<file path="config.mk">
export PLATFORM = ihp-sg13g2
export DESIGN_NAME = insn_prefetch
export DESIGN_NICKNAME = d
export VERILOG_FILES = /design/src/rtl/insn_prefetch.sv
export SDC_FILE = /design/constraint.sdc
export NUM_CORES = 1
export LEC_CHECK = 0
export ABC_AREA = 0
export BUFFER_PORTS_ARGS = -buffer_cell sg13g2_buf_2
export CORE_ASPECT_RATIO = 0.75
export CORE_MARGIN = 24
export CORE_UTILIZATION = 45
export DETAILED_ROUTE_END_ITERATION = 7
export PLACE_DENSITY = 0.66
export SYNTH_ARGS = -nofsm -noshare
export SYNTH_HDL_FRONTEND = slang
export SYNTH_SLANG_ARGS = --single-unit
</file>
<file path="constraint.sdc">
create_clock -name clk -period 1.9 [get_ports clk]
set_clock_uncertainty 0.15 [all_clocks]
set_input_delay 0 -clock clk [delete_from_list [all_inputs] [get_ports clk]]
set_output_delay 0 -clock clk [all_outputs]
set_load 0.02 [all_outputs]
</file>
<file path="src/rtl/insn_prefetch.sv">
`default_nettype none
// ============================================================================
// Module   : insn_prefetch
// Brief    : Instruction prefetch queue. Issues sequential word reads to a
//            synchronous-read instruction memory, buffers {pc, insn} pairs in
//            a small FIFO and hands them to the front end over valid/ready.
//            A redirect flushes the queue, drops the outstanding read and
//            restarts fetching at the new PC.
// Revision : 1.0 - initial release
// ============================================================================
module insn_prefetch #(
    parameter int unsigned DEPTH    = 4,
    parameter logic [31:0] RESET_PC = 32'h0000_0000
) (
    input  logic        clk,
    input  logic        rst,
    input  logic        redirect_valid,
    input  logic [31:0] redirect_pc,
    output logic        mem_rd,
    output logic [31:0] mem_addr,
    input  logic [31:0] mem_data,
    output logic        out_valid,
    input  logic        out_ready,
    output logic [31:0] out_insn,
    output logic [31:0] out_pc
);

    // Pointer width covers DEPTH entries; occupancy needs one extra bit to
    // represent the completely full state.
    localparam int unsigned c_PTR_W = $clog2(DEPTH);
    localparam int unsigned c_OCC_W = c_PTR_W + 1;
    localparam logic [c_OCC_W-1:0] c_DEPTH_OCC = c_OCC_W'(DEPTH);

    // Pointers rely on natural binary wrap, so DEPTH must be a power of two.
    if ((DEPTH < 2) || ((DEPTH & (DEPTH - 1)) != 0)) begin : g_bad_depth
        $error("insn_prefetch: DEPTH must be a power of two and at least 2");
    end

    // ------------------------------------------------------------------------
    // State
    // ------------------------------------------------------------------------
    logic [31:0]        r_fetch_pc;
    logic               r_inflight;
    logic [31:0]        r_inflight_pc;
    logic [c_PTR_W-1:0] r_rd_ptr;
    logic [c_PTR_W-1:0] r_wr_ptr;
    logic [c_OCC_W-1:0] r_occ;
    logic [31:0]        r_pc_q   [DEPTH];
    logic [31:0]        r_insn_q [DEPTH];

    // ------------------------------------------------------------------------
    // Handshake and credit logic
    // ------------------------------------------------------------------------
    logic               w_pop;
    logic               w_push;
    logic               w_credit;
    logic [c_OCC_W:0]   w_committed;

    assign out_valid = (r_occ != '0);
    assign w_pop     = out_valid && out_ready;

    // A response is only kept when no redirect is flushing the queue.
    assign w_push    = r_inflight && !redirect_valid;

    // Every slot is either occupied or promised to the outstanding read;
    // a fresh read may only go out if one slot is uncommitted, or if the
    // head is leaving this cycle and frees one.
    assign w_committed = {1'b0, r_occ} + {{c_OCC_W{1'b0}}, r_inflight};
    assign w_credit    = (w_committed < {1'b0, c_DEPTH_OCC});

    assign mem_rd   = !rst && !redirect_valid && (w_credit || w_pop);
    assign mem_addr = r_fetch_pc;

    // Head entry is forced to zero while empty so reset shows clean outputs.
    assign out_insn = out_valid ? r_insn_q[r_rd_ptr] : 32'h0;
    assign out_pc   = out_valid ? r_pc_q[r_rd_ptr]   : 32'h0;

    // ------------------------------------------------------------------------
    // Fetch address and outstanding-read tracking
    // ------------------------------------------------------------------------
    // Advance the fetch PC on every issued read; a redirect overrides it and
    // forgets the in-flight read so its response is never captured.
    always_ff @(posedge clk or posedge rst) begin
        if (rst) begin
            r_fetch_pc    <= RESET_PC;
            r_inflight    <= 1'b0;
            r_inflight_pc <= 32'h0;
        end else if (redirect_valid) begin
            r_fetch_pc    <= redirect_pc;
            r_inflight    <= 1'b0;
        end else begin
            r_inflight <= mem_rd;
            if (mem_rd) begin
                r_inflight_pc <= r_fetch_pc;
                r_fetch_pc    <= r_fetch_pc + 32'd1;
            end
        end
    end

    // ------------------------------------------------------------------------
    // FIFO pointers and occupancy
    // ------------------------------------------------------------------------
    // A redirect empties the queue outright; a pop in the same cycle is
    // already complete on the consumer side, so nothing else is needed.
    always_ff @(posedge clk or posedge rst) begin
        if (rst) begin
            r_rd_ptr <= '0;
            r_wr_ptr <= '0;
            r_occ    <= '0;
        end else if (redirect_valid) begin
            r_rd_ptr <= '0;
            r_wr_ptr <= '0;
            r_occ    <= '0;
        end else begin
            if (w_push) begin
                r_wr_ptr <= r_wr_ptr + 1'b1;
            end
            if (w_pop) begin
                r_rd_ptr <= r_rd_ptr + 1'b1;
            end
            case ({w_push, w_pop})
                2'b10:   r_occ <= r_occ + 1'b1;
                2'b01:   r_occ <= r_occ - 1'b1;
                default: r_occ <= r_occ;
            endcase
        end
    end

    // ------------------------------------------------------------------------
    // FIFO storage
    // ------------------------------------------------------------------------
    // Payload storage needs no reset: entries are only observed once the
    // occupancy counter says they were written.
    always_ff @(posedge clk) begin
        if (w_push) begin
            r_pc_q[r_wr_ptr]   <= r_inflight_pc;
            r_insn_q[r_wr_ptr] <= mem_data;
        end
    end

    // ------------------------------------------------------------------------
    // Invariants
    // ------------------------------------------------------------------------
    // The credit rule must make a write into a full queue impossible.
    a_no_full_write: assert property (@(posedge clk) disable iff (rst)
        !(w_push && (r_occ == c_DEPTH_OCC)));

    // At most one read is ever outstanding on top of the stored entries.
    a_committed_bound: assert property (@(posedge clk) disable iff (rst)
        (w_committed <= {1'b0, c_DEPTH_OCC}));

endmodule
`default_nettype wire

</file>
==> results of run 1 <==
[worst min-delay path, stage by stage]
cell,delay [ns]
dlygate4sd3_1,0.36
buf_2,0.07
nand2_1,0.04
o21ai_1,0.04
[layout make-up]
| type | instances | area [um2] | area share |
|---|---|---|---|
| inverters | 11 | 59.9 | 0.00172 |
| repair buffers | 375 | 3790 | 0.109 |
| tie cells | 256 | 1860 | 0.0535 |
| multi-input cells | 631 | 10400 | 0.298 |
| flip-flops and latches | 328 | 16100 | 0.463 |
| clock buffers | 57 | 2590 | 0.0745 |
[flip-flops by register name, summed over array words and instances, names as in the netlist]
name and cells:
r_rd_ptr 2, r_insn_q 128, r_pc_q 128, mem_addr 32
r_inflight 1, r_inflight_pc 32, r_occ 3, r_wr_ptr 2
[metrics by stage]
stage               instances  power, mW  worst slack (ns)  hold WS, ns
CTS                      1658       20.9            0.0333       0.0774
global route             1658       21.4            0.0186       0.0886
global placement         1533       14.3             0.244       0.0166
detailed placement       1533       14.3             0.232       0.0180
floorplan                1310       13.5             0.288      -0.0506
finish                   1658       20.8             0.205        0.119
[logic make-up after synthesis]
| logic type | Yosys count | share of synthesized area |
|---|---|---|
| multiplexers | 348 | 0.277 |
| flip-flops | 328 | 0.586 |
| AND/OR/NAND/NOR | 207 | 0.0700 |
| buffers and inverters | 95 | 0.0356 |
| AO/OA/AOI/OAI | 50 | 0.0170 |
| XOR/XNOR | 26 | 0.0138 |
| other | 1 | 0.000265 |
[power breakdown]
| group | internal [mW] | total, mW | switching [mW] |
|---|---|---|---|
| combinational | 1.69 | 2.68 | 0.999 |
| clock | 4.36 | 6.45 | 2.09 |
| sequential | 11.1 | 11.6 | 0.578 |
[synthesized netlist by cell type]
master           n
a21oi_1          6
a221oi_1         1
a22oi_1          4
and2_1           6
and3_1           4
and4_1           7
and4_2           1
buf_1           25
buf_16           1
buf_2           40
buf_4           10
buf_8            7
dfrbpq_1       328
dlygate4sd2_1    1
inv_1           11
mux2_1         283
mux2_2           1
mux4_1          64
nand2_1         40
nand2b_1         2
nand3_1         25
nand3b_1         1
nand4_1         15
nor2_1          13
nor2b_1         73
nor2b_2          1
nor3_1          10
nor4_1           2
o21ai_1         39
or4_1            7
tiehi            1
xnor2_1          6
xor2_1          20
[how the worst max path moves through the flow]
stage	startpoint	end	slack (ns)
after detailed placement	r_occ[0]	r_inflight_pc[29]	0.23
final	r_occ[0]	mem_rd	0.21
after global placement	r_occ[0]	mem_addr[3]	0.24
after global routing	r_occ[0]	mem_rd	0.02
after CTS	r_occ[0]	mem_rd	0.03
after floorplan	rst	mem_addr[0]	0.29
[metal layers]
| layer | up-vias | wire [um] | track usage | part of all wire |
|---|---|---|---|---|
| Metal2 | 4323 | 25000 | 0.166 | 0.50 |
| Metal3 | 72 | 24400 | 0.132 | 0.49 |
| Metal1 | 5093 | - | - | - |
| Metal5 | - | 0 | 0 | 0 |
| Metal4 | 0 | 353 | 0 | 0.0071 |
[timing repair]
action	in CTS	in global routing
endpoints found under the setup margin	0	1
hold buffers	68	0
resized for setup	0	1
endpoints found under the hold margin	170	0
==> results by group, run 1 <==
Synth
  • Cell count after synthesis: about 1100
  • Cell variety after synth: 33
  • YS warnings: 1
  • Synthesized area: roughly 27000 um2
  • Top-area cell type share of the netlist area: 0.586
  • Cell taking the most area after synthesis: dfrbpq_1
  • Sequential area share after synthesis: 0.586
  • Yosys reg bits: between 300 and 400
  • Top cells by area, synth: dfrbpq_1, mux2_1, mux4_1, nor2b_1, buf_2
  • Mean Syn Cell Area: around 26 um2

Pwr
  • Power Dens Cells: roughly 600 nW/um2
  • Max IR drop VDD: between 9 and 10 mV
  • Static Leak: ~1800 nW

Setup path
  • RR Startpoint: mem_addr[6]
  • Max incr delay on CP: between 0.2 and 0.25 ns
  • Flop2flop setup slack: 0.21 ns
  • CP dominant cell by count: buf_1
  • Worst-path cell chain: nor2b_2, a221oi_1, buf_1, nand2b_2, buf_1, inv_1, buf_2
  • Crit path DAT: 1.54 ns
  • Critical path class: flop to output pin
  • CP Depth: 7
  • CP endpoint kind: output pin
  • CP Buf/Inv Count: 4
  • Crit-path slowest cell: dfrbpq_1
  • Reg2reg path depth: 6
  • CP Launch Type: flop
  • Largest delay contributor family on the critical path: buffers and inverters
  • Critical R2R Capture: mem_addr[20]
  • Crit path required time: approximately 1.8 ns
  • CP Max Fanout: 8

Final layout
  • Commonest non-fill, non-tap cell in the layout: dfrbpq_1
  • Layout Utilization: 0.587
  • Fraction of layout cells with a size suffix above 1: 0.156
  • Fillers: 2840
  • Most frequent cells in the layout: dfrbpq_1, mux2_1, tiehi
  • Synth-to-layout area growth: 26.7%
  • Fin nets: between 1500 and 2000
  • Cell area after layout: 34700 um2
  • Ant diodes: 0

Worst hold path
  • Hold path startpoint: redirect_pc[8]
  • Hold crit path type: input pin to flop
  • Hold EP: mem_addr[8]
  • Worst hold stages: 4

Routing
  • Residual DRC count: 0
  • Antenna-violating nets left: 0
  • Drt via density: ~5.7
  • Drt pass-1 iters: 4
  • 1st-iter DRT viols: around 380
  • Post-DR wirelength/cell: 30.0 um
  • Via count: 9488
  • Final wirelength: ~50 mm

Timing
  • Setup violators final: 0
  • Actual slew at the worst max-slew pin: about 0.36 ns
  • Final min period: around 1.7 ns
  • Fmax: about 0.59 GHz
  • Period utilization: 0.892
  • Slew Viols, Final: 0
  • Pins over their fanout limit: 0
  • Final setup TNS: 0 ns
  • Max_slew headroom: 0.858
  • RSZ-0062 raised after global routing: false
  • Final hold vios: 0

Global route
  • Gr ovfl total: 0
  • First-pass GRT wire length: ~76 mm
  • Number of global-route vias before repair: 10700
  • Total GRT Usage: 0.0738
  • Largest net degree at the start of global routing: 9
  • Initial antenna violation count: 0

Outcome
  • Status: complete, no violations

Floorplanning
  • Site Rows: between 50 and 60
  • Die ar.: about 87000 um2
  • Die Ht: approximately 260 um
  • Total core area: just under 60000 um2
  • IO Count: ~170
  • Die X: between 300 and 400 um
  • TAP cells: 0
  • Initial Util: 0.463

Clock network
  • TritonCTS Sinks: approximately 330
  • Clock root cell: buf_16
  • Clock Latency Late Sink: approximately 0.27 ns
  • CTS tree: built
  • CTS H-Tree Depth: 3
  • CTS Buffer Depth: 3
  • Clock Pin Slew Worst Setup and Hold Paths: roughly 0.030 ns
  • CTS Buf Count: 50
  • Setup bufs post-CTS: 0

Placed design
  • Routability cong.: ~0.54
  • Port-buffer cells: ~170
  • Cell Area, Placed: 31000 um2
  • Final HPWL DP: approximately 38 mm

Flow run
  • Max_cap viols: 0
Power figures use the tool's default switching activity.
==> run 2: changes to the inputs <==
--- a/config.mk
+++ b/config.mk
@@ -6,12 +6,11 @@
 export NUM_CORES = 1
 export LEC_CHECK = 0
 export ABC_AREA = 0
-export BUFFER_PORTS_ARGS = -buffer_cell sg13g2_buf_2
 export CORE_ASPECT_RATIO = 0.75
 export CORE_MARGIN = 24
 export CORE_UTILIZATION = 45
 export DETAILED_ROUTE_END_ITERATION = 7
-export PLACE_DENSITY = 0.66
+export DONT_BUFFER_PORTS = 1
 export SYNTH_ARGS = -nofsm -noshare
 export SYNTH_HDL_FRONTEND = slang
 export SYNTH_SLANG_ARGS = --single-unit
==> results by group, run 2 (same netlist as run 1, synthesis figures left out) <==
Global route
  • First-pass GRT wire length: 76.9 mm (+0.92%)
  • Gr ovfl total: 0 (unchanged)
  • Initial antenna violation count: 0 (unchanged)
  • Number of global-route vias before repair: 10300 (-3.5%)
  • Largest net degree at the start of global routing: 59 (+50)
  • Total GRT Usage: 0.0753 (+0.00148)

Setup path
  • Crit-path slowest cell: dlygate4sd3_1
  • CP Buf/Inv Count: 4 (unchanged)
  • CP endpoint kind: flop
  • CP dominant cell by count: buf_2
  • CP Max Fanout: 8 (unchanged)
  • CP Launch Type: flop
  • Worst-path cell chain: and2_1, a221oi_1, buf_2, buf_1, buf_2, nand2_1, xor2_1, o21ai_1, dlygate4sd3_1
  • Crit path DAT: 1.84 ns (+0.30 ns)
  • Max incr delay on CP: 0.38 ns (+0.15 ns)
  • Critical path class: flop to flop
  • Largest delay contributor family on the critical path: buffers and inverters
  • Crit path required time: 1.90 ns (+0.15 ns)

Floorplanning
  • Total core area: 59200 um2 (unchanged)
  • Die Ht: 262 um (unchanged)
  • IO Count: 166 (unchanged)
  • Die X: 333 um (unchanged)
  • TAP cells: 0 (unchanged)
  • Site Rows: 55 (unchanged)
  • Die ar.: 87100 um2 (unchanged)
  • Initial Util: 0.463 (unchanged)

Routing
  • Drt via density: 5.96 (+4.2%)
  • Residual DRC count: 0 (unchanged)
  • Final wirelength: 50.9 mm (+2.3%)
  • Drt pass-1 iters: 5 (+1)
  • Via count: 9281 (-2.2%)
  • Antenna-violating nets left: 0 (unchanged)
  • Post-DR wirelength/cell: 32.7 um (+9.0%)
  • 1st-iter DRT viols: 382 (+1.9%)

Timing
  • Period utilization: 0.965 (+0.0733)
  • Max_slew headroom: 0.865 (+0.00694)
  • Fmax: 0.545 GHz (-7.6%)
  • Final hold vios: 3 (+3)
  • Final min period: 1.83 ns (+0.139 ns)
  • Setup violators final: 0 (unchanged)
  • Slew Viols, Final: 0 (unchanged)
  • Actual slew at the worst max-slew pin: 0.339 ns (-0.0174 ns)
  • Pins over their fanout limit: 0 (unchanged)
  • Hold WS: -0.0132 ns (-0.132 ns)

Clock network
  • CTS tree: built
  • CTS Buf Count: 50 (unchanged)
  • TritonCTS Sinks: 328 (unchanged)
  • CTS H-Tree Depth: 3 (unchanged)
  • Clock Latency Late Sink: 0.27 ns (about the same)
  • Clock root cell: buf_16
  • Clock Pin Slew Worst Setup and Hold Paths: 0.03 ns (about the same)
  • CTS Buffer Depth: 3 (unchanged)

Placed design
  • Cell Area, Placed: 29800 um2 (-4.1%)
  • Routability cong.: 0.536 (-1.2%)
  • Port-buffer cells: 0 (-100%)
  • Final HPWL DP: 37.4 mm (-1.0%)
  • Placed cell count: 1395 (-9.0%)

Pwr
  • Power Dens Cells: 608 nW/um2 (+1.6%)
  • Max IR drop VDD: 9.42 mV (+2.4%)
  • Static Leak: 1850 nW (+2.5%)

Outcome
  • Status: complete, but fails checks
  • Failing checks: hold timing

Final layout
  • Non-filler cells in the finished layout: 1557 (-6.1%)
  • Regs by FF count: r_insn_q x128, r_pc_q x128
  • Fillers: 2848 (+0.28%)
  • Synth-to-layout area growth: 24.0%
  • Cell area after layout: 34000 um2 (-2.2%)
  • Commonest non-fill, non-tap cell in the layout: dfrbpq_1
  • Most frequent cells in the layout: dfrbpq_1, mux2_1, tiehi
  • Fin nets: 1620 (-5.9%)
  • Ant diodes: 0 (unchanged)
  • Fraction of layout cells with a size suffix above 1: 0.0790 (-0.0772)

Worst hold path
  • Hold crit path type: input pin to flop

Flow run
  • Max_cap viols: 0 (unchanged)
[run 2: stage by stage]
stage	power (mW)	setup slack [ns]	util	setup TNS, ns
2_1_floorplan	13.5	0.288	-	0
3_3_place_gp	14.1	0.223	0.503	0
3_5_place_dp	14.1	0.209	0.503	0
4_1_cts	20.7	0.0118	0.573	0
5_1_grt	21.3	-0.0222	0.574	-0.0222
6_report	20.6	0.0660	0.574	0
[run 2: final cells by class]
type / instances / area [um2] / area share
Multi-Input combinational cell: 631 / 10400 / 0.305
Timing Repair Buffer: 274 / 3040 / 0.0896
Sequential cell: 328 / 16100 / 0.473
Clock buffer: 57 / 2590 / 0.0761
Inverter: 11 / 59.9 / 0.00176
Tie cell: 256 / 1860 / 0.0547
[run 2: where the power goes]
group | total [mW] | switching (mW) | internal (mW)
clock | 6.45 | 2.09 | 4.36
sequential | 11.6 | 0.558 | 11.1
combinational | 2.58 | 0.988 | 1.59
total | 20.6 | 3.64 | 17.0
[run 2: what timing repair did]
item / in CTS / in global routing
hold endpoints to repair: 172 / 0
gates resized for setup: 0 / 3
setup buffers: 0 / 1
endpoints found under the setup margin: 0 / 9
hold buffers: 94 / 0
[run 2: routing by layer]
metal   global-route usage  vias to the layer above  routed length [um]
Metal5                   0                        -                   0
Metal1                   -                     4885                   -
Metal4            0.000341                        0                 388
Metal3               0.137                       78               25100
Metal2               0.167                     4318               25400
[run 2: worst min-delay path: stages]
cell and delay [ns]:
nand3b_1 0.08, nor2_1 0.05, buf_4 0.10, mux2_1 0.10
[run 2: path summary, 6_finish.rpt]
kind | from | cells past startpoint | slack, ns | endpoint
hold reg to reg | r_pc_q[1][29] | 1 | 0.16 | r_pc_q[1][29]
setup / recovery | r_occ[1] | 9 | 0.07 | mem_addr[4]
setup reg to reg | r_occ[1] | 9 | 0.07 | mem_addr[4]
max in group asynchronous | rst | 4 | 0.77 | r_inflight_pc[9]
min in group asynchronous | rst | 2 | 0.30 | r_inflight_pc[6]
hold / removal | redirect_valid | 4 | -0.01 | r_pc_q[1][1]
==> run 3: changes to the inputs <==
--- a/config.mk
+++ b/config.mk
@@ -11,6 +11,7 @@
 export CORE_UTILIZATION = 45
 export DETAILED_ROUTE_END_ITERATION = 7
 export DONT_BUFFER_PORTS = 1
+export SLEW_MARGIN = 20
 export SYNTH_ARGS = -nofsm -noshare
 export SYNTH_HDL_FRONTEND = slang
 export SYNTH_SLANG_ARGS = --single-unit
==> constraint.sdc (replaced) <==
create_clock -name clk -period 1.99 [get_ports clk]
set_clock_uncertainty 0.15 [all_clocks]
set_input_delay 0 -clock clk [delete_from_list [all_inputs] [get_ports clk]]
set_output_delay 0 -clock clk [all_outputs]
set_load 0.02 [all_outputs]
==> results by group, run 3 (same netlist as run 1, synthesis figures left out) <==
Outcome
  • Status: complete, but fails checks
  • Failing checks: hold timing

Setup path
  • Critical R2R Capture: mem_addr[6]
  • Critical path class: flop to flop
  • Reg2reg path depth: 9 (unchanged)
  • Flop2flop setup slack: 0.11 ns (+0.04 ns)
  • Crit path DAT: 1.88 ns (+0.04 ns)
  • Setup crit start: r_occ[1]
  • CP Max Fanout: 8 (unchanged)
  • RR Startpoint: r_occ[1]
  • CP Launch Type: flop
  • CP endpoint kind: flop
  • Crit path required time: 1.99 ns (+0.09 ns)

Clock network
  • CTS Buffer Depth: 3 (unchanged)
  • CTS Buf Count: 50 (unchanged)
  • Clock Latency Late Sink: 0.27 ns (about the same)
  • Clock Pin Slew Worst Setup and Hold Paths: 0.02 ns (about the same)
  • Clock root cell: buf_16
  • CTS tree: built
  • CTS H-Tree Depth: 3 (unchanged)
  • TritonCTS Sinks: 328 (unchanged)

Routing
  • Residual DRC count: 0 (unchanged)
  • 1st-iter DRT viols: 460 (+20%)
  • Metal2 WL: 25.6 mm (+0.72%)
  • Antenna-violating nets left: 0 (unchanged)
  • Post-DR wirelength/cell: 32.3 um (-1.0%)
  • Metal3 WL: 24.8 mm (-0.88%)
  • Drt pass-1 iters: 4 (-1)
  • Via count: 9244 (-0.40%)
  • Drt via density: 5.86 (-1.7%)
  • Wire length on Metal4: 520 um (+34%)
  • Final wirelength: 51.0 mm (+0.23%)

Floorplanning
  • TAP cells: 0 (unchanged)
  • Site Rows: 55 (unchanged)
  • Initial Util: 0.463 (unchanged)
  • Die X: 333 um (unchanged)
  • Die ar.: 87100 um2 (unchanged)
  • IO Count: 166 (unchanged)
  • Total core area: 59200 um2 (unchanged)
  • Die Ht: 262 um (unchanged)

Placed design
  • Cell Area, Placed: 29600 um2 (-0.44%)
  • Placed cell count: 1385 (-0.72%)
  • Port-buffer cells: 0 (unchanged)
  • Dpl ws: 0.241 ns (+0.0315 ns)
  • Routability cong.: 0.539 (+0.52%)
  • Final HPWL DP: 37.0 mm (-0.98%)

Timing
  • Final min period: 1.88 ns (+0.0477 ns)
  • Final hold vios: 2 (-1)
  • Final worst slack: 0.108 ns (+0.0423 ns)
  • Slew Viols, Final: 0 (unchanged)
  • Max_slew headroom: 0.863 (-0.00176)
  • Period utilization: 0.946 (-0.0197)
  • Hold WS: -0.0800 ns (-0.0668 ns)
  • Setup violators final: 0 (unchanged)
  • Pins over their fanout limit: 0 (unchanged)
  • Fmax: 0.531 GHz (-2.5%)
  • Actual slew at the worst max-slew pin: 0.343 ns (+0.00441 ns)
  • Final setup TNS: 0 ns (unchanged)

Final layout
  • Commonest non-fill, non-tap cell in the layout: dfrbpq_1
  • Fin nets: 1640 (+1.2%)
  • Synth-to-layout area growth: 25.1%
  • Regs by FF count: r_insn_q x128, r_pc_q x128
  • Fraction of layout cells with a size suffix above 1: 0.0755 (-0.00354)
  • Non-filler cells in the finished layout: 1577 (+1.3%)
  • Fillers: 2852 (+0.14%)
  • Cell area after layout: 34300 um2 (+0.91%)
  • Most frequent cells in the layout: dfrbpq_1, mux2_1, tiehi
  • Ant diodes: 0 (unchanged)

Global route
  • Largest net degree at the start of global routing: 58 (-1.7%)
  • Total GRT Usage: 0.0751 (-0.000140)
  • Number of global-route vias before repair: 10200 (-0.42%)
  • Gr ovfl total: 0 (unchanged)
  • Initial antenna violation count: 0 (unchanged)
  • First-pass GRT wire length: 76.6 mm (-0.32%)

Worst hold path
  • Hold EP: mem_addr[2]
  • Hold path startpoint: redirect_valid
  • Hold crit path type: input pin to flop
  • Worst hold stages: 2 (-2)

Flow run
  • Max_cap viols: 0 (unchanged)

Pwr
  • Power Dens Cells: 576 nW/um2 (-5.2%)
  • Max IR drop VDD: 7.11 mV (-24%)
  • Static Leak: 1820 nW (-1.1%)
==> run 3: cell types whose count changed in the layout (fill, tap and decap cells not counted), sizes merged <==
| cell | previous run | this run |
|---|---|---|
| buf | 237 | 233 |
| dlygate4sd3 | 94 | 116 |
| dlygate4sd2 | 0 | 2 |
==> run 3: layout make-up <==
| class | count | area [um2] | share of cell area |
|---|---|---|---|
| Timing Repair Buffer | 294 | 3350 | 0.0978 |
| Inverter | 11 | 59.9 | 0.00175 |
| Tie cell | 256 | 1860 | 0.0542 |
| Sequential cell | 328 | 16100 | 0.469 |
| Multi-Input combinational cell | 631 | 10400 | 0.302 |
| Clock buffer | 57 | 2590 | 0.0754 |
==> run 3: worst max path at each step <==
stage,to,slack (ns),depth (start not counted)
after global routing,mem_addr[9],-0.001,8
after detailed placement,mem_addr[26],0.24,6
after global placement,mem_addr[29],0.30,6
after CTS,mem_addr[5],0.004,8
after floorplan,mem_addr[0],0.38,1
final,mem_addr[6],0.11,9
==> run 3: routing by layer <==
metal	share of wire	GRT usage	vias to the layer above
Metal5	0.00043	0	-
Metal4	0.010	0.000439	6
Metal3	0.49	0.136	136
Metal2	0.50	0.167	4171
Metal1	-	-	4931
==> run 3: critical path, cell delays in order (launching register included) <==
cell and delay [ns]:
dfrbpq_2 0.21, and2_1 0.12, a221oi_1 0.25, buf_2 0.17
buf_1 0.08, buf_4 0.11, nand3_1 0.10, xor2_1 0.12
o21ai_1 0.08, dlygate4sd3_1 0.37
==> run 3: power breakdown <==
part	switching [mW]	internal (mW)
combinational	0.915	1.55
clock	2.00	4.16
sequential	0.563	10.6
==> run 3: stage by stage <==
| step | util | total power, mW |
|---|---|---|
| after floorplan | - | 12.9 |
| final | 0.579 | 19.7 |
| after detailed placement | 0.501 | 13.5 |
| after CTS | 0.577 | 19.8 |
| after global placement | 0.501 | 13.4 |
| after global routing | 0.579 | 20.4 |
==> run 3: timing repair <==
action,in CTS,in global routing
hold buffers,118,1
endpoints found under the setup margin,0,16
gates resized for setup,0,10
setup buffers,0,12
hold endpoints to repair,175,1
